--- config.mk ---
export PLATFORM = ihp-sg13g2
export DESIGN_NAME = stack_cpu_controller
export DESIGN_NICKNAME = d
export VERILOG_FILES = /design/src/rtl/stack_cpu_pkg.sv /design/src/rtl/stack_cpu_controller.sv
export SDC_FILE = /design/constraint.sdc
export NUM_CORES = 1
export LEC_CHECK = 0
export ABC_CLOCK_PERIOD_IN_PS = 1080
export BUFFER_PORTS_ARGS = -buffer_cell sg13g2_buf_2
export CORE_AREA = 22 22 85 88
export CTS_CLUSTER_DIAMETER = 120
export DETAILED_ROUTE_END_ITERATION = 16
export DIE_AREA = 0 0 107 110
export SLEW_MARGIN = 20
export SYNTH_ARGS = -nofsm -noshare
export SYNTH_HDL_FRONTEND = slang
export SYNTH_SLANG_ARGS = --single-unit
--- constraint.sdc ---
create_clock -name clk -period 1.08 [get_ports clk]
set_input_delay 0.216 -clock clk [delete_from_list [all_inputs] [get_ports clk]]
set_output_delay 0.216 -clock clk [all_outputs]
set_load 0.1 [all_outputs]
--- src/rtl/stack_cpu_pkg.sv ---
// Shared definitions for the 8-bit stack-machine CPU control path.
//   state_t   : controller FSM states (4-bit encoding, 10 states used)
//   OPC_*     : 3-bit opcodes carried in IR[7:5]
//   ALU_*     : 2-bit ALU function codes driven on ALUOP
package stack_cpu_pkg;

    typedef enum logic [3:0] {
        ST_IF     = 4'd0,
        ST_ID     = 4'd1,
        ST_POP_A  = 4'd2,
        ST_POP_B  = 4'd3,
        ST_EXEC   = 4'd4,
        ST_WB     = 4'd5,
        ST_MEM_RD = 4'd6,
        ST_PUSH_M = 4'd7,
        ST_MEM_WR = 4'd8,
        ST_JZ     = 4'd9
    } state_t;

    localparam logic [2:0] OPC_ADD  = 3'b000;
    localparam logic [2:0] OPC_SUB  = 3'b001;
    localparam logic [2:0] OPC_AND  = 3'b010;
    localparam logic [2:0] OPC_NOT  = 3'b011;
    localparam logic [2:0] OPC_PUSH = 3'b100;
    localparam logic [2:0] OPC_POP  = 3'b101;
    localparam logic [2:0] OPC_JMP  = 3'b110;
    localparam logic [2:0] OPC_JZ   = 3'b111;

    localparam logic [1:0] ALU_ADD = 2'b00;
    localparam logic [1:0] ALU_SUB = 2'b01;
    localparam logic [1:0] ALU_AND = 2'b10;
    localparam logic [1:0] ALU_NOT = 2'b11;

endpackage

--- src/rtl/stack_cpu_controller.sv ---
// Multicycle Moore control unit for the 8-bit stack-machine CPU.
// Sequences one instruction at a time and drives every datapath strobe.
//
// Ports:
//   clk, rst        : clock (rising edge), synchronous active-high reset
//   opc[2:0]        : opcode from IR[7:5], consulted only in ID, POP_A, EXEC
//   ALUOP[1:0]      : ALU function (00 add, 01 sub, 10 and, 11 not A)
//   pcWriteUnCond   : unconditional PC load
//   pcWriteCond     : PC load qualified by datapath zero flag
//   IorD            : memory address select (0 PC, 1 IR[4:0])
//   memRead/memWrite: memory strobes (write data = A)
//   IRWrite         : IR load
//   MtoS            : stack input select (0 ALU reg, 1 MDR)
//   push/pop/tos    : stack controls
//   ldA/ldB         : A/B register loads from stack output
//   srcA/srcB       : ALU operand selects (PC / constant 1 when set)
//   pcSrc           : PC source (0 ALU out, 1 IR[4:0])
//   instrDone       : one-cycle pulse in the last state of each instruction
module stack_cpu_controller
    import stack_cpu_pkg::*;
(
    input  logic       clk,
    input  logic       rst,
    input  logic [2:0] opc,
    output logic [1:0] ALUOP,
    output logic       pcWriteUnCond,
    output logic       pcWriteCond,
    output logic       IorD,
    output logic       memRead,
    output logic       memWrite,
    output logic       IRWrite,
    output logic       MtoS,
    output logic       push,
    output logic       pop,
    output logic       tos,
    output logic       ldA,
    output logic       ldB,
    output logic       srcA,
    output logic       srcB,
    output logic       pcSrc,
    output logic       instrDone
);

    state_t state_reg;
    state_t state_next;

    // Set by reset and cleared one cycle after rst is sampled low. It keeps the
    // FSM parked in IF with all strobes quiet for that cycle, so the first
    // fetch strobes appear in the cycle after rst is seen low.
    logic hold_reg;

    always_ff @(posedge clk) begin
        if (rst) begin
            state_reg <= ST_IF;
            hold_reg  <= 1'b1;
        end else begin
            hold_reg <= 1'b0;
            if (!hold_reg) begin
                state_reg <= state_next;
            end
        end
    end

    // Next-state decode
    always_comb begin
        state_next = ST_IF;
        case (state_reg)
            ST_IF:     state_next = ST_ID;
            ST_ID: begin
                case (opc)
                    OPC_JMP:  state_next = ST_IF;
                    OPC_JZ:   state_next = ST_JZ;
                    OPC_PUSH: state_next = ST_MEM_RD;
                    default:  state_next = ST_POP_A;
                endcase
            end
            ST_POP_A: begin
                case (opc)
                    OPC_POP: state_next = ST_MEM_WR;
                    OPC_NOT: state_next = ST_EXEC;
                    default: state_next = ST_POP_B;
                endcase
            end
            ST_POP_B:  state_next = ST_EXEC;
            ST_EXEC:   state_next = ST_WB;
            ST_WB:     state_next = ST_IF;
            ST_MEM_RD: state_next = ST_PUSH_M;
            ST_PUSH_M: state_next = ST_IF;
            ST_MEM_WR: state_next = ST_IF;
            ST_JZ:     state_next = ST_IF;
            default:   state_next = ST_IF;
        endcase
    end

    // Output decode. rst gates the strobes combinationally so that no PC, IR
    // or stack write can occur at the edge where reset is sampled.
    always_comb begin
        ALUOP         = ALU_ADD;
        pcWriteUnCond = 1'b0;
        pcWriteCond   = 1'b0;
        IorD          = 1'b0;
        memRead       = 1'b0;
        memWrite      = 1'b0;
        IRWrite       = 1'b0;
        MtoS          = 1'b0;
        push          = 1'b0;
        pop           = 1'b0;
        tos           = 1'b0;
        ldA           = 1'b0;
        ldB           = 1'b0;
        srcA          = 1'b0;
        srcB          = 1'b0;
        pcSrc         = 1'b0;
        instrDone     = 1'b0;
        if (!(rst || hold_reg)) begin
            case (state_reg)
                ST_IF: begin
                    memRead       = 1'b1;
                    IRWrite       = 1'b1;
                    srcA          = 1'b1;   // PC + 1
                    srcB          = 1'b1;
                    pcWriteUnCond = 1'b1;
                end
                ST_ID: begin
                    tos = 1'b1;             // zero flag for JZ comes from top of stack
                    if (opc == OPC_JMP) begin
                        pcSrc         = 1'b1;
                        pcWriteUnCond = 1'b1;
                        instrDone     = 1'b1;
                    end
                end
                ST_POP_A: begin
                    pop = 1'b1;
                    ldA = 1'b1;
                end
                ST_POP_B: begin
                    pop = 1'b1;
                    ldB = 1'b1;
                end
                ST_EXEC: begin
                    ALUOP = opc[1:0];       // ALU opcodes map directly onto ALUOP
                end
                ST_WB: begin
                    push      = 1'b1;
                    instrDone = 1'b1;
                end
                ST_MEM_RD: begin
                    IorD    = 1'b1;
                    memRead = 1'b1;
                end
                ST_PUSH_M: begin
                    MtoS      = 1'b1;
                    push      = 1'b1;
                    instrDone = 1'b1;
                end
                ST_MEM_WR: begin
                    IorD      = 1'b1;
                    memWrite  = 1'b1;
                    instrDone = 1'b1;
                end
                ST_JZ: begin
                    pcSrc       = 1'b1;
                    pcWriteCond = 1'b1;
                    instrDone   = 1'b1;
                end
                default: begin
                end
            endcase
        end
    end

endmodule

==> impl_metrics.toml, run 1 <==
[route]
routed-wl-metal3_um = 1450
via_per_inst = 5.36
routed.top_layer = "Metal4"
routedWlPerCell_um = 23.6
drt-initial-drc-count = 92
routed-via-count = 751
drt-total-wl_um = 3300
drc = 0
first_pass_iters = 4
wl_metal2_um = 1730
antenna_left = 0
dr_wl_metal4_um = 123

[hold_path]
hold_path.class = "primary input to flop"
hold_path_startpoint = "rst"

[synth]
yosysWarnings = 1
ys_types = 26
synth_cells = 76
synth_flop_cell = "dfrbpq_1"
netlist_area_um2 = 918
ys_seq_area_share_pct = 26.7
yosys-top-cells-count = "nor3_1, nor2_1"
syn_avg_cell_area_um2 = 12.1
ys_top_cells_by_area = "dfrbpq_1, nor3_1, nor2_1"
synth-seq-cells = 5
synth_top_area_cell = "dfrbpq_1"
synth.most_common_cell = "nor3_1"
synth_top_area_share_pct = 26.7

[floorplan]
die-width_um = 107
row_count = 17
initial_core_util_pct = 22.7
dieArea_mm2 = 0.0118
num_io_pins = 23
fp.dieH_um = 110
tapCellCount = 0
design.core.area_mm2 = 0.00404

[finish]
drive_gt1_share_pct = 51.4
antenna_cells = 0
multi_input_area_um2 = 675
ff_latch_area_um2 = 254
syn_to_final_growth_pct = 147
fin_util_pct = 56.2
finalNonFillerCells = 140
finalNetCount = 146
fill_cells = 215
largest_reg_flops = 4

[power]
switching_share_pct = 31.2
peakVddDrop_mv = 1.40
power_switching_mw = 0.207
p_comb_share_pct = 43.3
power_frac_clock_pct = 15.3
seqPwrFrac_pct = 41.5
p_leak_nw = 145
internal_power_mw = 0.457
powerDensity_mw_per_mm2 = 293

[critical_path]
crit_type = "flop to primary output"
r2r-start = "state_reg[3]$_SDFFE_PP0N_"
slowest_stage = "dfrbpq_2"
arrival_ns = 0.95
worstPathCellList = "nor2_2 -> nand3b_1 -> buf_4 -> nor3_1 -> buf_2 -> buf_16"
crit_path_start = "hold_reg$_DFF_P_"
worst-path-max-fanout = 6
cp.required_ns = 0.86
worst_setup_path_end_kind = "primary output"
crit_path_start_kind = "flop"
critPathMaxStageDelay_ns = 0.19

[sta]
rsz0062_at_grt = "true"
slew_headroom_pct = 93.8
timing.hold.ws_ns = 0.189
final-hold-violation-count = 0
max_freq_mhz = 856
tightest_slew_ns = 0.154
drv_fanout = 0
final.period_utilization_pct = 108
tns_ns = -0.791
skew_ns = 0.00328
period_needed_ns = 1.17
finalSetupViolations = 16
setup_ws_ns = -0.0888
final-max-slew-violation-count = 0

[placement]
place_hpwl_um = 2370
globalplace.congestion = 0.467
dpl_worst_slack_ns = -0.0607
dp.cells = 123
portBuffers = 22

[global_route]
grt_pass1_wl_um = 4770
antenna_found_initial = 0
track_usage_pct = 3.77
grt_pass1_vias = 720
grt_max_degree = 9
grt.overflow.total = 0

[run]
drv_cap = 0

[clocking]
insertion_delay_ns = 0.14
cts_buffers = 3
ctsHoldBuffers = 0
clock_path_buffers = 2
clk_pin_slew_worst_paths_ns = 0.04
root_buffer = "buf_2"
cts_tree = "done"
clkSinkCount = 5
h-tree-depth = 1

[outcome]
failed_checks = "setup timing"
status = "finished with violations"
-- power by group through the flow --
| stage | clock network (mW) | registers, mW | logic [mW] |
|---|---|---|---|
| 6_report | 0.102 | 0.276 | 0.288 |
| 5_1_grt | 0.112 | 0.276 | 0.302 |
| 4_1_cts | 0.105 | 0.276 | 0.268 |
| 3_5_place_dp | 0 | 0.275 | 0.255 |
| 3_3_place_gp | 0 | 0.274 | 0.251 |
| 2_1_floorplan | 0 | 0.274 | 0.138 |
-- placed cells by master (no fill, tap or decap) --
cell / Yosys / routed
nor4_1: 2 / 1
buf_1: 2 / 22
or2_1: 2 / 2
and2_2: 0 / 5
a21oi_1: 5 / 3
nand3_1: 1 / 1
nor2_2: 1 / 4
o21ai_1: 2 / 2
buf_8: 0 / 3
nor2_1: 7 / 4
nand2b_1: 4 / 4
a221oi_1: 3 / 3
xor2_1: 1 / 1
a22oi_1: 2 / 2
and4_2: 0 / 1
nand3b_1: 4 / 4
inv_2: 1 / 1
a21oi_2: 0 / 2
nand2_1: 5 / 4
nor4_2: 1 / 2
inv_4: 0 / 2
buf_16: 0 / 18
inv_1: 5 / 4
nand2_2: 0 / 1
tiehi: 1 / 5
buf_4: 1 / 3
buf_2: 2 / 18
nor2b_1: 2 / 2
dfrbpq_2: 0 / 5
nor3_1: 10 / 4
nor3_2: 1 / 7
-- worst max-delay path, delay by kind of cell, from the launching register on --
kind	cells	cell delay, ns
AND/OR/NAND/NOR	3	0.30
flip-flops	1	0.19
buffers and inverters	3	0.32
-- area by class of cell --
type	instances	share of cell area, %
timing repair buffer	61	54.0
multi-input combinational	59	29.7
sequential	5	11.2
inverter	6	2.00
tie	5	1.60
clock buffer	3	1.20
clock inverter	1	0.240
-- cell families after synthesis --
logic type | after synthesis | share of synthesized area [%]
buffers and inverters | 11 | 8.89
other | 1 | 0.791
and+or+nand+nor | 46 | 48.0
xor gates and xnor gates | 1 | 1.58
DFF | 5 | 26.7
AOI/OAI and AO/OA | 12 | 14.0
-- repair_timing --
action,CTS,global route
pin swaps,11,10
setup buffers,3,10
gates resized for setup,17,13
setup endpoints to repair,19,20
cloned,0,0
-- through the flow --
step / total power, mW / instance area, um2
2_1_floorplan: 0.412 / 1000
3_3_place_gp: 0.526 / 2000
3_5_place_dp: 0.530 / 2000
4_1_cts: 0.649 / 2140
5_1_grt: 0.691 / 2270
6_report: 0.665 / 2270
-- path summary, 6_finish.rpt --
kind                                             endpoint  slack [ns]  cells past startpoint
worst max-delay path                        pcWriteUnCond       -0.09                      6
worst min register to register  state_reg[1]$_SDFFE_PP0N_        0.37                      2
worst max register to register  state_reg[1]$_SDFFE_PP0N_        0.07                      6
worst min-delay path                     hold_reg$_DFF_P_        0.19                      1
-- layer usage --
metal,vias up,track usage [%]
Metal5,-,0
Metal2,345,10.0
Metal4,0,0.204
Metal3,16,5.41
Metal1,390,-
Power figures use the tool's default switching activity.
==> inputs of run 2 (changes only) <==
--- a/config.mk
+++ b/config.mk
@@ -11,6 +11,7 @@
 export CTS_CLUSTER_DIAMETER = 120
 export DETAILED_ROUTE_END_ITERATION = 16
 export DIE_AREA = 0 0 107 110
+export REMOVE_ABC_BUFFERS = 1
 export SLEW_MARGIN = 20
 export SYNTH_ARGS = -nofsm -noshare
 export SYNTH_HDL_FRONTEND = slang
==> impl_metrics.toml, run 2 (synthesized netlist as in run 1, its figures left out) <==
[route]
drc = 0
routed-via-count = 794
wl_metal2_um = 1790
dr_wl_metal4_um = 211
first_pass_iters = 4
drt-total-wl_um = 3460
drt-initial-drc-count = 98
antenna_left = 0
via_per_inst = 5.63
routedWlPerCell_um = 24.5
routed-wl-metal3_um = 1460

[power]
peakVddDrop_mv = 3.26
p_leak_nw = 143
powerDensity_mw_per_mm2 = 292
p_total_mw = 0.674

[sta]
period_needed_ns = 1.21
final.period_utilization_pct = 112
final-hold-violation-count = 0
rsz0062_at_grt = "true"
tightest_slew_ns = 0.178
max_freq_mhz = 824
slew_headroom_pct = 92.9
skew_ns = 0.000472
finalSetupViolations = 18
setup_ws_ns = -0.134
final-max-slew-violation-count = 0
drv_fanout = 0

[floorplan]
fp.dieH_um = 110
num_io_pins = 23
initial_core_util_pct = 22.7
tapCellCount = 0
dieArea_mm2 = 0.0118
design.core.area_mm2 = 0.00404
row_count = 17
die-width_um = 107

[critical_path]
path_delay_family = "simple AND/OR/NAND/NOR gates"
arrival_ns = 1.00
crit_path_start_kind = "flop"
worst_setup_path_end_kind = "primary output"
worst-path-max-fanout = 3
cp_num_buf_inv = 2
crit_type = "flop to primary output"
critPathMaxStageDelay_ns = 0.19
worstPathCellList = "nor2_2 -> nand3b_1 -> nor3_1 -> buf_4 -> buf_16"
slowest_stage = "dfrbpq_2"
cp.required_ns = 0.86

[finish]
final_common_cell = "buf_2"
multi_input_area_um2 = 693
postLayoutCellArea_mm2 = 0.00231
antenna_cells = 0
fill_cells = 214
finalNetCount = 147
fin_util_pct = 57.1
syn_to_final_growth_pct = 151
final_cell_mix = "buf_2, buf_1, buf_16"
largest_reg_flops = 4
ff_latch_area_um2 = 252
drive_gt1_share_pct = 55.3

[clocking]
cts_tree = "done"
root_buffer = "buf_2"
clkSinkCount = 5
insertion_delay_ns = 0.14
clock_path_buffers = 2
cts_buffers = 3
ctsHoldBuffers = 0
h-tree-depth = 1
clk_pin_slew_worst_paths_ns = 0.04

[placement]
place_hpwl_um = 2590
dpl-instance-area_mm2 = 0.00198
globalplace.congestion = 0.480
portBuffers = 22

[global_route]
grt_pass1_wl_um = 5030
track_usage_pct = 3.98
grt_pass1_vias = 726
antenna_found_initial = 0
grt_max_degree = 9
grt.overflow.total = 0

[run]
drv_cap = 0

[hold_path]
hold_path.class = "primary input to flop"

[outcome]
status = "finished with violations"
failed_checks = "setup timing"
-- run 2: cell count changes in the layout (fill, tap and decap cells not counted), sizes merged --
| cell | previous run | this run |
|---|---|---|
| buf | 64 | 65 |
-- run 2: timing repair --
item / in CTS / in global routing
pin swaps: 6 / 16
setup endpoints to repair: 18 / 20
setup buffers: 2 / 11
gates cloned: 0 / 0
resized for setup: 16 / 29
-- run 2: layout make-up --
class	count	share of cell area (%)
multi-input combinational	59	30.0
clock buffer	3	1.18
timing repair buffer	62	54.2
sequential	5	10.9
tie	5	1.57
inverter	6	1.89
clock inverter	1	0.236
-- run 2: path summary, 6_finish.rpt --
path | cells past startpoint | endpoint | startpoint | slack (ns)
worst max-delay path | 5 | srcB | hold_reg$_DFF_P_ | -0.13
worst min-delay path | 4 | state_reg[3]$_SDFFE_PP0N_ | opc[2] | 0.39
worst max register to register | 6 | state_reg[1]$_SDFFE_PP0N_ | state_reg[3]$_SDFFE_PP0N_ | 0.06
worst min register to register | 2 | state_reg[1]$_SDFFE_PP0N_ | state_reg[1]$_SDFFE_PP0N_ | 0.41
-- run 2: routing by layer --
| metal | up-vias | part of all wire (%) | track usage [%] |
|---|---|---|---|
| Metal1 | 396 | - | - |
| Metal5 | - | 0 | 0 |
| Metal4 | 0 | 6.1 | 0 |
| Metal3 | 40 | 42 | 6.27 |
| Metal2 | 358 | 52 | 10.0 |
-- run 2: worst reg2reg max path, stage by stage, from the launching register on --
cell	delay [ns]
dfrbpq_2	0.22
nand2b_2	0.12
buf_2	0.08
nor3_2	0.10
buf_2	0.11
a22oi_1	0.08
a221oi_1	0.16
-- run 2: per-stage QoR --
stage | hold WS, ns | cells | worst slack [ns] | setup TNS (ns)
after floorplan | 0.248 | 75 | -2.36 | -12.51
after CTS | 0.394 | 131 | -0.106 | -1.41
after global placement | 0.358 | 125 | -0.0443 | -0.374
after global routing | 0.424 | 141 | -0.198 | -2.80
final | 0.391 | 141 | -0.134 | -1.65
after detailed placement | 0.384 | 125 | -0.0862 | -0.646
-- run 2: report_power, final --
part	switching [mW]	internal [mW]
Sequential	0.00963	0.264
Clock	0.0434	0.0571
Combinational	0.157	0.143
Total	0.210	0.465
==> inputs of run 3 (changes only) <==
--- a/config.mk
+++ b/config.mk
@@ -5,12 +5,14 @@
 export SDC_FILE = /design/constraint.sdc
 export NUM_CORES = 1
 export LEC_CHECK = 0
+export ABC_AREA = 1
 export ABC_CLOCK_PERIOD_IN_PS = 1080
 export BUFFER_PORTS_ARGS = -buffer_cell sg13g2_buf_2
 export CORE_AREA = 22 22 85 88
 export CTS_CLUSTER_DIAMETER = 120
 export DETAILED_ROUTE_END_ITERATION = 16
 export DIE_AREA = 0 0 107 110
+export GPL_TIMING_DRIVEN = 0
 export REMOVE_ABC_BUFFERS = 1
 export SLEW_MARGIN = 20
 export SYNTH_ARGS = -nofsm -noshare
==> impl_metrics.toml, run 3 <==
[finish]
antenna_cells = 0
final_common_cell = "buf_1"
finalNonFillerCells = 140
syn_to_final_growth_pct = 104
final_cell_mix = "buf_1, buf_8, buf_2"
finalNetCount = 146
largest_reg_flops = 4
drive_gt1_share_pct = 52.9

[critical_path]
worst-path-max-fanout = 4
rr_worst_depth = 11
reg2reg_slack_ns = 0.01
arrival_ns = 0.95
crit_type = "flop to primary output"
crit_path_start_kind = "flop"
worst_setup_path_end_kind = "primary output"
cp.required_ns = 0.86

[placement]
dp.cells = 101
portBuffers = 22
dpl_worst_slack_ns = -0.238
globalplace.congestion = 0.491
place_hpwl_um = 1800

[outcome]
failed_checks = "setup timing"
status = "finished with violations"

[global_route]
grt_max_degree = 7
grt_pass1_wl_um = 4180
track_usage_pct = 3.31
antenna_found_initial = 0
grt_pass1_vias = 628
grt.overflow.total = 0

[sta]
tightest_slew_ns = 0.170
final-max-slew-violation-count = 0
final-hold-violation-count = 0
final.period_utilization_pct = 108
period_needed_ns = 1.17
tns_ns = -0.777
drv_fanout = 0
setup_ws_ns = -0.0872
slew_headroom_pct = 93.2
rsz0062_at_grt = "true"
skew_ns = 0.00126
max_freq_mhz = 857
finalSetupViolations = 13

[synth]
synth_cells = 77
yosysWarnings = 1
synth_flop_cell = "dfrbpq_1"
synth-seq-cells = 5
ys_seq_area_share_pct = 27.8
netlist_area_um2 = 880
syn_avg_cell_area_um2 = 11.4
ys_types = 22
synth.most_common_cell = "inv_1"
yosys-top-cells-count = "inv_1, nor2_1, a21oi_1, nand2_1"
synth_top_area_cell = "dfrbpq_1"
synth_top_area_share_pct = 27.8
ys_top_cells_by_area = "dfrbpq_1, inv_1, nor2_1"

[floorplan]
fp.dieH_um = 110
initial_core_util_pct = 21.8
dieArea_mm2 = 0.0118
die-width_um = 107
tapCellCount = 0
num_io_pins = 23
row_count = 17
design.core.area_mm2 = 0.00404

[power]
internal_power_mw = 0.435
power_frac_clock_pct = 15.2
p_total_mw = 0.645
p_leak_nw = 159
power_switching_mw = 0.210
p_comb_share_pct = 41.6
powerDensity_mw_per_mm2 = 360
peakVddDrop_mv = 5.06
switching_share_pct = 32.5
seqPwrFrac_pct = 43.2

[route]
drt-total-wl_um = 2820
routedWlPerCell_um = 20.2
first_pass_iters = 4
drt-initial-drc-count = 58
antenna_left = 0
drc = 0
routed-via-count = 689
via_per_inst = 4.92

[clocking]
clk_pin_slew_worst_paths_ns = 0.03
cts_buffers = 3
h-tree-depth = 1
cts_tree = "done"
root_buffer = "buf_2"
clock_path_buffers = 2
clkSinkCount = 5
insertion_delay_ns = 0.14

[hold_path]
hold_depth = 1
hold_path.class = "primary input to flop"

[run]
drv_cap = 0
run 3: cell count changes in the layout (fill, tap and decap cells not counted), moves of 5 or more:
| cell | delta |
|---|---|
| buf_1 | +5 |
| buf_16 | -18 |
| buf_2 | -8 |
| buf_8 | +16 |
| inv_1 | +6 |
| nor2_2 | +6 |
run 3: worst paths after layout:
path,start,to
hold / removal,rst,hold_reg$_DFF_P_
hold reg to reg,state_reg[3]$_SDFFE_PP0N_,state_reg[3]$_SDFFE_PP0N_
setup / recovery,state_reg[2]$_SDFFE_PP0N_,pcWriteUnCond
setup reg to reg,state_reg[2]$_SDFFE_PP0N_,state_reg[0]$_SDFFE_PP0N_
run 3: final cells by class:
class,count,area (um2)
Tie cell,5,36.3
Timing Repair Buffer,58,789
Fill cell,252,2250
Multi-Input combinational cell,54,586
Inverter,14,94.3
Clock inverter,1,5.44
Sequential cell,5,254
Clock buffer,3,27.2
run 3: worst max-delay path, stage by stage, from the launching register on:
cell and delay (ns):
dfrbpq_2 0.21, nor2_2 0.08, nand3_1 0.11, buf_2 0.11, nor2_2 0.09, or2_1 0.11, buf_8 0.11
run 3: what timing repair did:
action | in CTS | in global routing
endpoints found under the setup margin | 18 | 19
hold buffers | 0 | 0
pin swaps | 14 | 15
gates resized for setup | 50 | 25
setup buffers | 23 | 13
run 3: cell families (layout without fill, tap and decap cells):
logic type      count (synthesis)  in the layout  share of synthesized area (%)
compound gates                 14             14                           15.7
buf+inv                        17             76                           12.8
flops                           5              5                           27.8
other cells                     1              5                          0.825
simple gates                   40             40                           42.9
run 3: metrics by stage:
| stage | hold WS, ns | cell area, um2 | utilization, % |
|---|---|---|---|
| 2_1_floorplan | 0.248 | 880 | - |
| 3_3_place_gp | 0.329 | 1080 | 26.7 |
| 3_5_place_dp | 0.330 | 1090 | 26.9 |
| 4_1_cts | 0.183 | 1570 | 38.8 |
| 5_1_grt | 0.179 | 1790 | 44.4 |
| 6_report | 0.186 | 1790 | 44.4 |
run 3: routing by layer:
metal   global-route usage [%]  vias to the layer above  routed length, um
Metal5                       0                        -                  0
Metal1                       -                      370                  -
Metal3                    4.71                       27               1050
Metal4                       0                        0                134
Metal2                    8.99                      292               1630
run 3: power by group through the flow:
stage	combinational (mW)	sequential, mW	clock [mW]
6_report	0.268	0.279	0.0979
5_1_grt	0.288	0.280	0.108
4_1_cts	0.223	0.277	0.101
3_5_place_dp	0.157	0.278	0
3_3_place_gp	0.155	0.278	0
2_1_floorplan	0.124	0.276	0
